--- config.mk ---
export PLATFORM = ihp-sg13g2
export DESIGN_NAME = seq_alu_flat
export DESIGN_NICKNAME = d
export VERILOG_FILES = /design/src/rtl/seq_alu_if.sv /design/src/rtl/seq_alu.sv /design/src/flat_wrapper.sv
export SDC_FILE = /design/constraint.sdc
export NUM_CORES = 1
export LEC_CHECK = 0
export BUFFER_PORTS_ARGS = -buffer_cell sg13g2_buf_4
export CORE_UTILIZATION = 55
export DETAILED_ROUTE_END_ITERATION = 16
export PLACE_DENSITY = 0.82
export SYNTH_ARGS = -nofsm -noshare
export SYNTH_HDL_FRONTEND = slang
export SYNTH_SLANG_ARGS = --single-unit
--- constraint.sdc ---
create_clock -name clk -period 3.46 [get_ports clk]
set_clock_uncertainty 0.1 [all_clocks]
set_input_delay 0.346 -clock clk [delete_from_list [all_inputs] [get_ports clk]]
set_output_delay 0.346 -clock clk [all_outputs]
set_load 0.01 [all_outputs]
--- src/rtl/seq_alu_if.sv ---
// Request/result bundle for seq_alu: operand and Hack control bits on the
// request side, result plus flags on the response side, each with valid/ready.
interface seq_alu_if #(
    parameter int WIDTH = 16
) ();
    logic             in_valid;
    logic             in_ready;
    logic [WIDTH-1:0] a;
    logic [WIDTH-1:0] b;
    logic             zx;
    logic             nx;
    logic             zy;
    logic             ny;
    logic             f;
    logic             no;
    logic             out_valid;
    logic             out_ready;
    logic [WIDTH-1:0] out;
    logic             zr;
    logic             ng;
    logic             co;
    logic             ov;

    // Producer/consumer side (decode stage feeding, writeback draining).
    modport master (
        output in_valid, a, b, zx, nx, zy, ny, f, no, out_ready,
        input  in_ready, out_valid, out, zr, ng, co, ov
    );

    // ALU side.
    modport slave (
        input  in_valid, a, b, zx, nx, zy, ny, f, no, out_ready,
        output in_ready, out_valid, out, zr, ng, co, ov
    );
endinterface

--- src/rtl/seq_alu.sv ---
// Multi-cycle Hack ALU. Operands are pre-conditioned (zero/invert) at accept,
// then the add walks a CHUNK-bit adder across WIDTH/CHUNK cycles with a
// registered carry. The AND path finishes in a single CALC cycle. Results,
// zr/ng and the add flags co/ov are held in DONE until the consumer takes them.
module seq_alu #(
    parameter int WIDTH = 16,
    parameter int CHUNK = 4
) (
    input  logic     clk,
    input  logic     rst_n,
    seq_alu_if.slave bus
);

    localparam int N   = WIDTH / CHUNK;
    localparam int KW  = (N > 1) ? $clog2(N) : 1;
    localparam int MSB = WIDTH - 1;

    typedef enum logic [1:0] {
        IDLE,
        CALC,
        DONE
    } state_t;

    state_t           state_q;
    state_t           state_d;

    logic [WIDTH-1:0] x_q;
    logic [WIDTH-1:0] y_q;
    logic [WIDTH-1:0] sum_q;
    logic             f_q;
    logic             no_q;
    logic [KW-1:0]    k_q;
    logic             carry_q;

    logic [WIDTH-1:0] out_q;
    logic             zr_q;
    logic             ng_q;
    logic             co_q;
    logic             ov_q;

    logic             accept;
    logic             last;
    logic             finish;
    int               base;
    logic [CHUNK:0]   chunk_sum;
    logic [WIDTH-1:0] sum_next;
    logic [WIDTH-1:0] res_d;
    logic             ov_d;

    // Hack operand conditioning: optional zeroing, then optional inversion.
    function automatic logic [WIDTH-1:0] hack_pre(
        input logic [WIDTH-1:0] v,
        input logic             z,
        input logic             n
    );
        logic [WIDTH-1:0] t;
        t = z ? '0 : v;
        return n ? ~t : t;
    endfunction

    assign accept = bus.in_valid && (state_q == IDLE);
    assign last   = (k_q == KW'(N - 1));
    // AND finishes in its first CALC cycle; the add on its final chunk.
    assign finish = (state_q == CALC) && (!f_q || last);

    // One CHUNK-bit slice of the add, merged into the partial sum.
    always_comb begin
        base      = int'(k_q) * CHUNK;
        chunk_sum = {1'b0, x_q[base +: CHUNK]} + {1'b0, y_q[base +: CHUNK]}
                  + {{CHUNK{1'b0}}, carry_q};
        sum_next  = sum_q;
        sum_next[base +: CHUNK] = chunk_sum[CHUNK-1:0];
    end

    // Final result and overflow, formed from the completed sum or x&y.
    always_comb begin
        res_d = '0;
        ov_d  = 1'b0;
        if (f_q) begin
            res_d = no_q ? ~sum_next : sum_next;
            ov_d  = (x_q[MSB] == y_q[MSB]) && (sum_next[MSB] != x_q[MSB]);
        end else begin
            res_d = no_q ? ~(x_q & y_q) : (x_q & y_q);
        end
    end

    // State register.
    always_ff @(posedge clk or negedge rst_n) begin
        if (!rst_n) begin
            state_q <= IDLE;
        end else begin
            state_q <= state_d;
        end
    end

    // Next-state logic: accept in IDLE, iterate in CALC, hold in DONE.
    always_comb begin
        state_d = state_q;
        unique case (state_q)
            IDLE: if (bus.in_valid)  state_d = CALC;
            CALC: if (!f_q || last)  state_d = DONE;
            DONE: if (bus.out_ready) state_d = IDLE;
            default:                 state_d = IDLE;
        endcase
    end

    // Conditioned operands and partial sum; data only, no reset needed.
    always_ff @(posedge clk) begin
        if (accept) begin
            x_q <= hack_pre(bus.a, bus.zx, bus.nx);
            y_q <= hack_pre(bus.b, bus.zy, bus.ny);
        end
        if (state_q == CALC) begin
            sum_q <= sum_next;
        end
    end

    // Operation control: function select, chunk index and ripple carry.
    always_ff @(posedge clk or negedge rst_n) begin
        if (!rst_n) begin
            f_q     <= 1'b0;
            no_q    <= 1'b0;
            k_q     <= '0;
            carry_q <= 1'b0;
        end else if (accept) begin
            f_q     <= bus.f;
            no_q    <= bus.no;
            k_q     <= '0;
            carry_q <= 1'b0;
        end else if ((state_q == CALC) && f_q) begin
            carry_q <= chunk_sum[CHUNK];
            if (!last) begin
                k_q <= k_q + KW'(1);
            end
        end
    end

    // Result and flag registers, written once per operation and held after.
    always_ff @(posedge clk or negedge rst_n) begin
        if (!rst_n) begin
            out_q <= '0;
            zr_q  <= 1'b0;
            ng_q  <= 1'b0;
            co_q  <= 1'b0;
            ov_q  <= 1'b0;
        end else if (finish) begin
            out_q <= res_d;
            zr_q  <= (res_d == '0);
            ng_q  <= res_d[MSB];
            co_q  <= f_q & chunk_sum[CHUNK];
            ov_q  <= ov_d;
        end
    end

    assign bus.in_ready  = (state_q == IDLE);
    assign bus.out_valid = (state_q == DONE);
    assign bus.out       = out_q;
    assign bus.zr        = zr_q;
    assign bus.ng        = ng_q;
    assign bus.co        = co_q;
    assign bus.ov        = ov_q;

endmodule

--- src/flat_wrapper.sv ---
// flat-port wrapper written by rule: the top's interface ports become plain ports
module seq_alu_flat 
#(
    parameter int WIDTH = 16,
    parameter int CHUNK = 4
)
  (clk, rst_n, bus_in_valid, bus_a, bus_b, bus_zx, bus_nx, bus_zy, bus_ny, bus_f, bus_no, bus_out_ready, bus_in_ready, bus_out_valid, bus_out, bus_zr, bus_ng, bus_co, bus_ov);
  seq_alu_if #(.WIDTH(WIDTH)) bus_i ();
  input  logic clk;
  input  logic rst_n;
  input wire logic [$bits(bus_i.in_valid)-1:0] bus_in_valid;
  input wire logic [$bits(bus_i.a)-1:0] bus_a;
  input wire logic [$bits(bus_i.b)-1:0] bus_b;
  input wire logic [$bits(bus_i.zx)-1:0] bus_zx;
  input wire logic [$bits(bus_i.nx)-1:0] bus_nx;
  input wire logic [$bits(bus_i.zy)-1:0] bus_zy;
  input wire logic [$bits(bus_i.ny)-1:0] bus_ny;
  input wire logic [$bits(bus_i.f)-1:0] bus_f;
  input wire logic [$bits(bus_i.no)-1:0] bus_no;
  input wire logic [$bits(bus_i.out_ready)-1:0] bus_out_ready;
  output wire logic [$bits(bus_i.in_ready)-1:0] bus_in_ready;
  output wire logic [$bits(bus_i.out_valid)-1:0] bus_out_valid;
  output wire logic [$bits(bus_i.out)-1:0] bus_out;
  output wire logic [$bits(bus_i.zr)-1:0] bus_zr;
  output wire logic [$bits(bus_i.ng)-1:0] bus_ng;
  output wire logic [$bits(bus_i.co)-1:0] bus_co;
  output wire logic [$bits(bus_i.ov)-1:0] bus_ov;
  assign bus_i.in_valid = bus_in_valid;
  assign bus_i.a = bus_a;
  assign bus_i.b = bus_b;
  assign bus_i.zx = bus_zx;
  assign bus_i.nx = bus_nx;
  assign bus_i.zy = bus_zy;
  assign bus_i.ny = bus_ny;
  assign bus_i.f = bus_f;
  assign bus_i.no = bus_no;
  assign bus_i.out_ready = bus_out_ready;
  assign bus_in_ready = bus_i.in_ready;
  assign bus_out_valid = bus_i.out_valid;
  assign bus_out = bus_i.out;
  assign bus_zr = bus_i.zr;
  assign bus_ng = bus_i.ng;
  assign bus_co = bus_i.co;
  assign bus_ov = bus_i.ov;
  seq_alu #(.WIDTH(WIDTH), .CHUNK(CHUNK)) u_core (.clk(clk), .rst_n(rst_n), .bus(bus_i));
endmodule
# [Word level (Yosys, flattened, before mapping)]
# Index checks and enable logic that the tools add are counted.
[classes] n_eq_ne=9 n_bitwise=6 n_mux=18 n_shift=4 n_addsub=4 reduce_logical=11
[op_table] operator="2-to-1 mux 16 bit" n=7
[op_table] operator="NOT 16 bit" n=4
[op_table] operator="negator 4 -> 33 bit" n=1
[op_table] operator="variable shift 4 x 33 -> 16 bit (first input constant)" n=1
[op_table] operator="indexed part select 4 x 33 -> 16 bit" n=1
[op_table] operator="indexed part select 16 x 5 -> 4 bit" n=2
[op_table] operator="AND 16 bit" n=1
[op_table] operator="bitwise mux 16 bit" n=1
[op_table] operator="zero test 16 bit" n=1
[op_table] operator="2-to-1 mux 2 bit" n=6
[op_table] operator="one-hot mux 2 bit (3 select lines)" n=1
[op_table] operator="adder 4 x 4 -> 5 bit" n=1
[op_table] operator="adder 5 x 1 -> 5 bit" n=1
[op_table] operator="equality test 2 bit (second input constant)" n=2
[op_table] operator="logical AND 1 bit" n=4
[op_table] operator="!= test 2 x 1 -> 1 bit (second input constant)" n=2
[op_table] operator="!= test 2 bit (second input constant)" n=2
[op_table] operator="2-to-1 mux 1 bit" n=3
[op_table] operator="AND reduction 3 bit" n=1
[op_table] operator="adder 2 x 1 -> 2 bit (second input constant)" n=1
[op_table] operator="equality test 2 x 1 -> 1 bit (second input constant)" n=1
[op_table] operator="zero test 2 bit" n=1
[op_table] operator="AND reduction 2 bit" n=1
[op_table] operator="nonzero test 2 bit" n=1
[op_table] operator="other kinds (5)" n=5
[word_totals] wordCells=65 in_bits=42 reg_bits=75 out_inout_bits=22

# [Logic depth before layout (Yosys ltp)]
# Gate-level depths: netlist of run 1.
[logic_depth] word_depth=9 ltp_mapped=12 ltp_nobuf=9

# [Least setup slack after synthesis of run 1]
# OpenSTA, ideal clock, no wires.
[synth_path] path_kind="register -> register" from="reg u_core.k_q[0]" to="reg u_core.zr_q (netlist: u_core.bus.zr)" path_stages_with_launch=12 setup_slack_ps=1390 n_path_buf=2 required_ps=3231 synth_period_minus_slack_ps=2070 setup_time_ps=129 t_arrival_ps=1841 path_cell_list="dfrbpq_1 > buf_16 > mux4_1 > buf_8 > o21ai_1 > a221oi_1 > or4_1 > nor2_2 > mux2_1 > nor4_2 > nand4_1 > o21ai_1"
[synth_via] elab_chain_cells=9 elab_cells_between_ends=15 cone_classes="3 x add/sub; 1 x eq/ne; 4 x shift; 3 x mux; 1 x bitwise; 3 x reduce/logical"
[synth_rtl] item="start, declared" line="seq_alu.sv:32" source="logic [KW-1:0] k_q;"
[synth_rtl] item="start signal, assigned" line="seq_alu.sv:133" source="k_q <= k_q + KW'(1);"
[synth_rtl] item="indexed part select 16 x 5 -> 4 bit" line="seq_alu.sv:69" source="chunk_sum = {1'b0, x_q[base +: CHUNK]} + {1'b0, y_q[base +: CHUNK]}"
[synth_rtl] item="adder 4 x 4 -> 5 bit" line="seq_alu.sv:69"
[synth_rtl] item="adder 5 x 1 -> 5 bit" line="seq_alu.sv:70" source="+ {{CHUNK{1'b0}}, carry_q};"
[synth_rtl] item="indexed part select 4 x 33 -> 16 bit" line="seq_alu.sv:72" source="sum_next[base +: CHUNK] = chunk_sum[CHUNK-1:0];"
[synth_rtl] item="bitwise mux 16 bit" line="seq_alu.sv:72"
[synth_rtl] item="NOT 16 bit" line="seq_alu.sv:80" source="res_d = no_q ? ~sum_next : sum_next;"
[synth_rtl] item="2-to-1 mux 16 bit" line="seq_alu.sv:80"
[synth_rtl] item="2-to-1 mux 16 bit" line="seq_alu.sv:79" source="if (f_q) begin"
[synth_rtl] item="zero test 16 bit" line="seq_alu.sv:148" source="zr_q <= (res_d == '0);"
[synth_rtl] item="end signal, assigned" line="seq_alu.sv:148"
[synth_rtl] item="end, declared" line="seq_alu.sv:36" source="logic zr_q;"
# Several ways; a longest one is shown, not always the timed one.
# A chain may end at the register's enable or synchronous reset.

# [Worst setup path after layout of run 1]
# Ends and elaborated chain as after synthesis.

==> impl_results.md, run 1 <==
- Status: complete, but fails checks
- Violated checks: max-fanout violations
- NumNets Final: 693
- Synth Instances: 521
- Setup slack after layout: 0.8563 ns
- Drt wl/cell: 24.13 µm
- Routability cong.: 0.5238
- Max-slew headroom: 0.8214
- Die area: 25190 µm²
- Clock latency on the worst-skew pair: 0.34 ns
- Pwr Total: 0.004503 W
- CP Class: reg2reg
- Worst Hold Class: in2reg
- Number of H-tree levels: 4
- Grt ovf: 0
- Crit-path slowest cell: mux4_1
- Crit. path cell count: 12
- Setup bufs post-CTS: 0
- Metal3 routed WL: 6.550 mm
- Metal2 wire length: 8.151 mm
- Cell Pwr Density: 452.1 nW/µm²
- RSZ-0062 raised after global routing: no
- Dpl hpwl: 13.07 mm
- Initial antenna violation count: 0
- Critical Path End: u_core.bus.zr$_DFFE_PN0P_
- Dpl ws: 0.9162 ns
- Initial Util: 0.5641
- Chip Height: 158.7 µm
- Clk sinks: 74
- TritonCTS Buffers: 17
- Number of global-route vias before repair: 3956
- Crit path from: u_core.k_q[0]$_DFFE_PN0P_
- Final hold vios: 0
- Most used cell, CP: buf_1
- Flops & latches, synth: 74
- Final min period: 2.604 ns
- Vias/cell: 5.986
- Seq/Total Area, Yosys: 0.4307
- Die W: 158.7 µm
- # Taps: 0
- Hold_buf cts: 0
- Residual DRC: 0
- Combinational power share: 0.450
- Routed WL: 15.80 mm
- Share of cells above drive strength 1: 0.1298
- Post_cts resized: 0
- I/O pin total: 64
- ANT nets after route: 0
- Max-fanout violation count: 1
- Reg2Reg Setup Slack: 0.86 ns
- Drt pass-1 iters: 4
- # setup viols final: 0
- Flop pwr share: 0.420
- Row Count: 32
- Worst-path cell chain: buf_1, buf_1, mux4_1, a22oi_1, a21oi_2, buf_1, and3_1, nor3_1, nand4_1, nand2b_1, nand4_1, o21ai_1
- Worst setup SP type: register
- Yosys warning count: 1
- Max-cap viol count: 0
- Psw: 0.001595 W
- Crit Reg-Reg Endpoint: u_core.bus.zr$_DFFE_PN0P_
- Final slew viol count: 0
- CTS Root Cell: buf_4
- CTS max path bufs: 2
- Crit path arrival time: 2.72 ns
- Leak: 371.1 nW
- Buf+Inv Stages, Crit Path: 3
- Metal4 WL post-DR: 1.102 mm
- Area delta synth->final: 18.34%
- CTS tree: done
- Crit Reg-Reg Startpoint: u_core.k_q[0]$_DFFE_PN0P_
- Final instance area: 9961 µm²
- Core area: 14920 µm²
- Int Pwr: 0.002908 W
- Post-route setup TNS: 0 ns
- Worst Path Max Fanout: 8
- Syn Std Cell Area: 8417 µm²
- Worst setup EP type: register
- Largest net degree at the start of global routing: 17
- Peak VDD IR: 7.924 mV
- Clock-pin slew on the worst setup and hold paths: 0.04 ns
- Gr usage total: 0.08748
- Crit-path max cell delay: 0.33 ns
- CP delay by family, top: simple AND/OR/NAND/NOR gates
- Worst R2R Path Depth: 12
- Syn_area_per_cell: 16.16 µm²
- Switching share of power: 0.3542
- Clock network power share: 0.130
- Number of library cell types mapped by synthesis: 35
- Period utilisation layout: 0.7525
- Port-buffer cells: 63
- # diodes: 0
- Placed inst area: 9536 µm²
- Starting DRT DRC Count: 294
- Util after Layout: 0.6676
- First-pass GRT wire length: 25.47 mm
- Overall via count from detail_route: 3921
- Max Fclk: 384.1 MHz
- Req. time, crit path: 3.57 ns
- Worst Tran Pin Value: 0.4479 ns
placed cells by master (no fill, tap or decap), types with 17 or more instances in the layout:
cell / instances
nor3_1: 17
xnor2_1: 52
o21ai_1: 73
tiehi: 48
mux2_1: 23
buf_1: 44
dfrbpq_1: 74
buf_4: 64
nand2_1: 81
nor2_1: 17
nor2b_1: 35
nand3_1: 19
metal layers:
metal | share of wire | global-route usage | vias up
Metal5 | 0 | 0 | -
Metal4 | 0.070 | 0.006241 | 0
Metal3 | 0.41 | 0.1292 | 147
Metal2 | 0.52 | 0.2272 | 1725
Metal1 | - | - | 2049
power by group through the flow:
| stage | registers (W) | logic (W) | clock network, W |
|---|---|---|---|
| 6_report | 0.00189 | 0.00203 | 0.000585 |
| 3_3_place_gp | 0.00190 | 0.00193 | 0 |
| 2_1_floorplan | 0.00183 | 0.00159 | 0 |
| 4_1_cts | 0.00190 | 0.00200 | 0.000597 |
| 5_1_grt | 0.00193 | 0.00222 | 0.000638 |
| 3_5_place_dp | 0.00191 | 0.00200 | 0 |
sequential cells by signal (all words and copies together), names as in the netlist:
signal and count:
u_core.no_q 1, u_core.bus.ov 1, u_core.k_q 2, u_core.y_q 16
u_core.carry_q 1, u_core.bus.co 1, u_core.bus.out 16, u_core.bus.zr 1
u_core.sum_q 16, u_core.x_q 16, u_core.state_q 2, u_core.f_q 1
kinds of logic (layout without fill, tap and decap cells):
family	Yosys count	count (layout)	synth area share
AOI/OAI and AO/OA	93	93	0.1045
xor gates and xnor gates	53	53	0.09140
buffers and inverters	52	139	0.05993
DFF	74	74	0.4307
muxes	32	32	0.09032
other	1	48	0.0008623
and+or+nand+nor	216	216	0.2222
cell usage after synthesis (all sizes together):
cell type	instances	area (µm²)
mux4	9	342.9
and3	4	50.80
tiehi	1	7.258
nand4	7	76.20
xor2	1	14.52
dfrbpq	74	3625
nor2	18	134.3
and4	2	29.03
nor3	17	154.2
a22oi	1	10.85
or4	1	14.52
nand3	19	172.4
a221oi	3	43.55
mux2	23	417.3
nand2	81	587.9
and2	7	63.50
a21oi	14	137.9
nor2b	35	317.5
a21o	2	25.40
nor4	6	87.09
inv	9	48.99
or3	2	25.40
or2	4	36.29
xnor2	52	754.8
nand3b	1	12.70
nand2b	12	108.9
o21ai	73	662.3
buf	43	455.4
worst min-delay path by stage:
stage / from / end / slack [ns] / depth (start not counted)
2_1_floorplan: u_core.x_q[11]$_DFFE_PP_ / u_core.x_q[11]$_DFFE_PP_ / 0.17 / 2
3_3_place_gp: u_core.bus.out[0]$_DFFE_PN0P_ / u_core.bus.out[0]$_DFFE_PN0P_ / 0.18 / 2
3_5_place_dp: u_core.bus.out[14]$_DFFE_PN0P_ / u_core.bus.out[14]$_DFFE_PN0P_ / 0.18 / 2
4_1_cts: bus_f / u_core.f_q$_DFFE_PN0P_ / 0.09 / 2
5_1_grt: bus_no / u_core.no_q$_DFFE_PN0P_ / 0.06 / 2
6_report: bus_f / u_core.f_q$_DFFE_PN0P_ / 0.1 / 2
per-stage QoR:
stage,hold slack [ns],cells
5_1_grt,0.06416,655
3_3_place_gp,0.1783,632
4_1_cts,0.08592,655
3_5_place_dp,0.1798,632
2_1_floorplan,0.1707,568
6_report,0.09728,655
worst reg2reg max path: cells and delay by family (launching register included):
kind / cells / stage delay, ns
muxes: 1 / 0.33
buffers and inverters: 3 / 0.65
AOI/OAI and AO/OA: 3 / 0.46
and+or+nand+nor: 5 / 0.73
DFF: 1 / 0.21
area by class of cell:
type | instances | area [µm²]
fill | 744 | 4961
timing repair buffer | 107 | 1234
clock buffer | 17 | 391.9
multi-input combinational | 394 | 4280
inverter | 9 | 48.99
clock inverter | 6 | 32.66
tie | 48 | 348.4
sequential | 74 | 3625
Power figures use the tool's default switching activity.
==> inputs of run 2 (changes only) <==
--- a/config.mk
+++ b/config.mk
@@ -5,6 +5,7 @@
 export SDC_FILE = /design/constraint.sdc
 export NUM_CORES = 1
 export LEC_CHECK = 0
+export ABC_AREA = 1
 export BUFFER_PORTS_ARGS = -buffer_cell sg13g2_buf_4
 export CORE_UTILIZATION = 55
 export DETAILED_ROUTE_END_ITERATION = 16
==> constraint.sdc (replaced) <==
create_clock -name clk -period 2.4 [get_ports clk]
set_clock_uncertainty 0.1 [all_clocks]
set_input_delay 0.24 -clock clk [delete_from_list [all_inputs] [get_ports clk]]
set_output_delay 0.24 -clock clk [all_outputs]
set_load 0.01 [all_outputs]
==> run 2 against run 1 <==
Effect of this change: the flow still finishes with violations (max-fanout violations); hold slack lost 0.037 ns; core utilization grew 2.7 points; critical endpoint unchanged; global-route usage grew 0.49 points; critical path depth grew 5; via count grew 4.8%; synthesized area shrank 5.3%; final cell count grew 8.9%; count of clock-buffer cells in the layout is the same; register-to-register slack lost 0.61 ns; highest routed layer unchanged; synthesized cell count grew 7.7%; die area shrank 4.1%.
==> impl_results.md, run 2 <==
- Status: complete, but fails checks
- Violated checks: max-fanout violations
- Core area: 14060 µm² (-5.8%)
- Simple logic cell fraction of the synthesized area: 0.2824 (+0.06019)
- Routed WL: 15.88 mm (+0.46%)
- Chip Height: 155.4 µm (-2.1%)
- Proportion of synthesized area in mux cells: 0.01138 (-0.07894)
- Sequential cell area: 3627 µm² (about the same)
- Max-fanout violation count: 1 (unchanged)
- Most frequent cells in the layout: nand2_1, nand3_1, dfrbpq_1
- Most used cell, CP: nand2_1
- Clk sinks: 74 (unchanged)
- CP Class: reg2reg
- CTS tree: done
- Worst hold slack: 0.06053 ns (-0.03675 ns)
- Dpl ws: 0.2554 ns (-0.6608 ns)
- Clock-pin slew on the worst setup and hold paths: 0.03 ns (about the same)
- Yosys warning count: 1 (unchanged)
- CTS Root Cell: buf_4
- Metal4 WL post-DR: 1.079 mm (-2.1%)
- Worst Hold Class: in2reg
- Max Fclk: 464.0 MHz (+21%)
- CTS max path bufs: 2 (unchanged)
- # fillers: 703 (-5.5%)
- Worst Tran Pin Value: 0.3219 ns (-0.1261 ns)
- Gr usage total: 0.09239 (+0.004908)
- Area leader, netlist: dfrbpq_1
- Area of the multi-input gates: 3812 µm² (-11%)
- Worst setup SP type: register
- Crit-path slowest cell: dfrbpq_1
- Clock latency on the worst-skew pair: 0.33 ns (about the same)
- NumNets Final: 751 (+8.4%)
- Syn Std Cell Area: 7972 µm² (-5.3%)
- Number of global-route vias before repair: 4083 (+3.2%)
- Placed insts: 684 (+8.2%)
- Worst setup EP type: register
- Die W: 155.4 µm (-2.1%)
- Top-count cell post-synth: nand2_1
- Routability cong.: 0.4960 (-5.3%)
- Worst-path cell chain: buf_1, inv_2, nand2_2, o21ai_1, nor2_1, xnor2_1, xnor2_1, nand2_1, nand3_1, nand2_1, xnor2_1, nand2_1, nor2_1, nand3_1, nor2_1, nand3_1, nand2_1
- First-pass GRT wire length: 25.60 mm (+0.51%)
- Worst Path Max Fanout: 7 (-1)
- Share of cells above drive strength 1: 0.1445 (+0.01469)
- # setup viols final: 0 (unchanged)
- Vias/cell: 5.764 (-3.7%)
- Period utilisation layout: 0.8981 (+0.1456)
- Drt pass-1 iters: 5 (+1)
- Syn_area_per_cell: 14.21 µm² (-12%)
- Dpl hpwl: 12.99 mm (-0.67%)
- Final min period: 2.155 ns (-0.4483 ns)
- Setup slack after layout: 0.2446 ns (-0.6117 ns)
- Residual DRC: 0 (unchanged)
- Compound-Gate Fraction of Synth Area: 0.1024 (-0.002153)
- Crit path arrival time: 2.27 ns (-0.45 ns)
- Fin cells: 713 (+8.9%)
- Initial Util: 0.5670 (+0.002887)
- Post-synth top cells: nand2_1, nand3_1, dfrbpq_1
- Overall via count from detail_route: 4110 (+4.8%)
- Flops & latches, synth: 74 (unchanged)
- Req. time, crit path: 2.51 ns (-1.06 ns)
- XOR/XNOR Fraction of Synth Area: 0.08193 (-0.009468)
- Largest family of logic cells by synthesized area: simple AND/OR/NAND/NOR gates
- TritonCTS Buffers: 17 (unchanged)
- Starting DRT DRC Count: 307 (+4.4%)
- Number of library cell types mapped by synthesis: 29 (-17%)
- # diodes: 0 (unchanged)
- Area delta synth->final: 22.44%
- Metal2 wire length: 8.279 mm (+1.6%)
- Largest cells by area after synthesis: dfrbpq_1, nand2_1, nand3_1, xnor2_1, a21oi_1
- Die area: 24150 µm² (-4.1%)
- Most common cell after layout, fill and taps aside: nand2_1
- Drt wl/cell: 22.27 µm (-7.7%)
- Top FF cell, synth: dfrbpq_1
- Synth Instances: 561 (+7.7%)
- Seq/Total Area, Yosys: 0.4547 (+0.02402)
- Grt ovf: 0 (unchanged)
- Largest net degree at the start of global routing: 17 (unchanged)
- # Taps: 0 (unchanged)
- Final slew viol count: 0 (unchanged)
- Number of H-tree levels: 4 (unchanged)
- I/O pin total: 64 (unchanged)
- Synth top area share: 0.4547 (+0.02402)
- Max-slew headroom: 0.8716 (+0.05027)
- Crit-path max cell delay: 0.24 ns (-0.09 ns)
- Initial antenna violation count: 0 (unchanged)
- Final hold vios: 0 (unchanged)
- Row Count: 31 (-3.1%)
- Port-buffer cells: 63 (unchanged)
- Metal3 routed WL: 6.517 mm (-0.50%)
- ANT nets after route: 0 (unchanged)
- Reg2Reg Setup Slack: 0.24 ns (-0.61 ns)
- Max-cap viol count: 0 (unchanged)
run 2: metal layers:
layer   GRT usage  share of wire  vias to the layer above
Metal1          -              -                     2128
Metal2     0.2418           0.52                     1823
Metal3     0.1379           0.41                      159
Metal4   0.001892          0.068                        0
Metal5          0              0                        -
run 2: path summary, 6_finish.rpt:
| kind | start | to | depth (start not counted) |
|---|---|---|---|
| setup reg to reg | u_core.k_q[1]$_DFFE_PN0P_ | u_core.bus.zr$_DFFE_PN0P_ | 17 |
| min in group asynchronous | rst_n | u_core.bus.co$_DFFE_PN0P_ | 2 |
| hold reg to reg | u_core.bus.co$_DFFE_PN0P_ | u_core.bus.co$_DFFE_PN0P_ | 2 |
| max in group asynchronous | rst_n | u_core.bus.out[8]$_DFFE_PN0P_ | 4 |
| setup / recovery | u_core.k_q[1]$_DFFE_PN0P_ | u_core.bus.zr$_DFFE_PN0P_ | 17 |
| hold / removal | bus_b[8] | u_core.y_q[8]$_DFFE_PP_ | 4 |
run 2: worst max-delay path: cells and delay by family, from the launching register on:
kind	cells	cell delay (ns)
AO/OA/AOI/OAI	1	0.08
AND/OR/NAND/NOR	11	0.92
flip-flops	1	0.24
XOR/XNOR	3	0.47
buffers and inverters	2	0.23
run 2: through the flow:
| step | utilization | TNS (ns) | cell area, µm² |
|---|---|---|---|
| 2_1_floorplan | - | 0 | 8314 |
| 5_1_grt | 0.6942 | -0.003826 | 9761 |
| 6_report | 0.6942 | 0 | 9761 |
| 4_1_cts | 0.6924 | 0 | 9736 |
| 3_5_place_dp | 0.6575 | 0 | 9246 |
| 3_3_place_gp | 0.6575 | 0 | 9246 |
run 2: timing repair:
| action | CTS | global route |
|---|---|---|
| endpoints found under the hold margin | 7 | 1 |
| hold buffers | 4 | 1 |
| setup buffers | 0 | 1 |
| endpoints found under the setup margin | 0 | 1 |
| gates resized for setup | 0 | 1 |
run 2: area by class of cell:
type                       instances  share of cell area
clock inverter                     6            0.003346
clock buffer                      17             0.04015
inverter                          41             0.02528
tie                               48             0.03569
multi-input combinational        417              0.3905
sequential                        74              0.3716
timing repair buffer             110              0.1335
run 2: cell families after synthesis:
kind of cell              after synthesis
and+or+nand+nor                       281
AOI/OAI and AO/OA                      86
DFF                                    74
buffers and inverters                  69
xor gates and xnor gates               45
muxes                                   5
other                                   1
Power of run 2 is left out: the tool's default activity adds up to more than one toggle a clock period on the data nets, which glitch-free logic cannot reach.
==> inputs of run 3 (changes only) <==
--- a/config.mk
+++ b/config.mk
@@ -10,6 +10,7 @@
 export CORE_UTILIZATION = 55
 export DETAILED_ROUTE_END_ITERATION = 16
 export PLACE_DENSITY = 0.82
+export RECOVER_POWER = 50
 export SYNTH_ARGS = -nofsm -noshare
 export SYNTH_HDL_FRONTEND = slang
 export SYNTH_SLANG_ARGS = --single-unit
==> run 3 against run 2 <==
Effect of this change: sequential cell count stayed put; via count rose by 0.46%; count of clock-buffer cells in the layout unchanged; worst setup slack got worse by 0.014 ns; hold slack about the same; fmax is 0.64% lower; register-to-register slack about the same; final area shrank 0.54%; die area unchanged; first-iteration DRC count down 10%; the run still ends with max-fanout violations unresolved; routed wire length is essentially flat; final cell count is the same; largest cell class unchanged.
==> impl_results.md, run 3 (synthesis results as in run 2) <==
- Status: complete, but fails checks
- Violated checks: max-fanout violations
- Final hold vios: 0 (unchanged)
- Drt pass-1 iters: 5 (unchanged)
- # diodes: 0 (unchanged)
- Routed WL: 15.89 mm (about the same)
- Worst Path Max Fanout: 7 (unchanged)
- Max-fanout violation count: 1 (unchanged)
- Die area: 24150 µm² (unchanged)
- Core area: 14060 µm² (unchanged)
- Number of global-route vias before repair: 4083 (unchanged)
- I/O pin total: 64 (unchanged)
- Dpl hpwl: 12.99 mm (unchanged)
- Crit path arrival time: 2.28 ns (about the same)
- Gr usage total: 0.09239 (unchanged)
- Worst Hold Class: in2reg
- Number of H-tree levels: 4 (unchanged)
- Crit. path cell count: 17 (unchanged)
- Area of the multi-input gates: 3812 µm² (unchanged)
- Initial Util: 0.5670 (unchanged)
- Vias/cell: 5.791 (+0.46%)
- Worst R2R Path Depth: 17 (unchanged)
- Worst setup SP type: register
- Period utilisation layout: 0.9038 (+0.005773)
- Post-route setup TNS: 0 ns (unchanged)
- TritonCTS Buffers: 17 (unchanged)
- Req. time, crit path: 2.51 ns (about the same)
- Worst Tran Pin Value: 0.3284 ns (+0.006529 ns)
- CTS Root Cell: buf_4
- Area delta synth->final: 21.78%
- Clk sinks: 74 (unchanged)
- Cells on Worst Hold Path: 4 (unchanged)
- # Taps: 0 (unchanged)
- Routability cong.: 0.4960 (unchanged)
- Share of cells above drive strength 1: 0.1108 (-0.03366)
- Clock-pin slew on the worst setup and hold paths: 0.03 ns (about the same)
- First-pass GRT wire length: 25.60 mm (unchanged)
- CTS tree: done
- Starting DRT DRC Count: 276 (-10%)
- Setup slack after layout: 0.2308 ns (-0.01385 ns)
- Crit-path max cell delay: 0.24 ns (about the same)
- # setup viols final: 0 (unchanged)
- Placed insts: 684 (unchanged)
- CP Class: reg2reg
- NumNets Final: 751 (unchanged)
- Worst setup EP type: register
- Die W: 155.4 µm (unchanged)
- CTS max path bufs: 2 (unchanged)
- Largest net degree at the start of global routing: 17 (unchanged)
- Most used cell, CP: nand2_1
- Chip Height: 155.4 µm (unchanged)
- Clock latency on the worst-skew pair: 0.33 ns (about the same)
- Max-slew headroom: 0.8690 (-0.002604)
- Crit-path slowest cell: dfrbpq_1
- ANT nets after route: 0 (unchanged)
- Final slew viol count: 0 (unchanged)
- Residual DRC: 0 (unchanged)
- Most common cell after layout, fill and taps aside: nand2_1
- Overall via count from detail_route: 4129 (+0.46%)
- CP delay by family, top: simple AND/OR/NAND/NOR gates
- # fillers: 707 (+0.57%)
- Buf+Inv Stages, Crit Path: 2 (unchanged)
- Worst-path cell chain: buf_1, inv_2, nand2_2, o21ai_1, nor2_1, xnor2_1, xnor2_1, nand2_1, nand3_1, nand2_1, xnor2_1, nand2_1, nor2_1, nand3_1, nor2_1, nand3_1, nand2_1
- Grt ovf: 0 (unchanged)
- Max Fclk: 461.0 MHz (-0.64%)
- Most frequent cells in the layout: nand2_1, nand3_1, dfrbpq_1
- Dpl ws: 0.2554 ns (unchanged)
- Initial antenna violation count: 0 (unchanged)
- Fin cells: 713 (unchanged)
- Final min period: 2.169 ns (+0.01385 ns)
- Sequential cell area: 3627 µm² (unchanged)
- Port-buffer cells: 63 (unchanged)
- Drt wl/cell: 22.29 µm (about the same)
- Row Count: 31 (unchanged)
- Max-cap viol count: 0 (unchanged)
- Util after Layout: 0.6905 (-0.003742)
==> run 3: changes by cell type in the layout (fill, tap and decap cells not counted), sizes merged <==
cell / change
dlygate4sd2: +16
buf: -16
==> run 3: through the flow <==
stage / hold WS (ns) / instance area [µm²]
CTS: 0.01216 / 9736
finish: 0.06056 / 9709
detailed placement: 0.1889 / 9246
global route: 0.03874 / 9709
global placement: 0.1847 / 9246
floorplan: 0.1802 / 8314
==> run 3: timing repair <==
| item | in CTS | in global routing |
|---|---|---|
| resized for setup | 0 | 1 |
| hold buffers | 4 | 1 |
| endpoints found under the setup margin | 0 | 1 |
| hold endpoints to repair | 7 | 1 |
| setup buffers | 0 | 1 |
==> run 3: final timing paths <==
kind | from | endpoint | slack (ns)
worst max-delay path | u_core.k_q[1]$_DFFE_PN0P_ | u_core.bus.zr$_DFFE_PN0P_ | 0.23
worst min-delay path | bus_b[8] | u_core.y_q[8]$_DFFE_PP_ | 0.06
worst max register to register | u_core.k_q[1]$_DFFE_PN0P_ | u_core.bus.zr$_DFFE_PN0P_ | 0.23
worst min register to register | u_core.bus.co$_DFFE_PN0P_ | u_core.bus.co$_DFFE_PN0P_ | 0.20
max in group asynchronous | rst_n | u_core.bus.out[8]$_DFFE_PN0P_ | 1.20
min in group asynchronous | rst_n | u_core.bus.co$_DFFE_PN0P_ | 0.44
==> run 3: worst reg2reg max path, delay by kind of cell (launching register included) <==
family,cells,stage delay (ns)
xor gates and xnor gates,3,0.49
DFF,1,0.24
AOI/OAI and AO/OA,1,0.08
buffers and inverters,2,0.23
and+or+nand+nor,11,0.93
==> run 3: layer usage <==
metal   GRT usage  wire [µm]  up-vias
Metal5          0          5        -
Metal4   0.001892        988        2
Metal3     0.1379       6478      168
Metal1          -          -     2127
Metal2     0.2418       8418     1832
==> run 3: final cells by class <==
cell class,count,share of cell area
tie,48,0.03588
clock buffer,17,0.04037
sequential,74,0.3736
timing repair buffer,110,0.1288
multi-input combinational,417,0.3926
clock inverter,6,0.003364
inverter,41,0.02542
Power of run 3 is left out for the same reason.
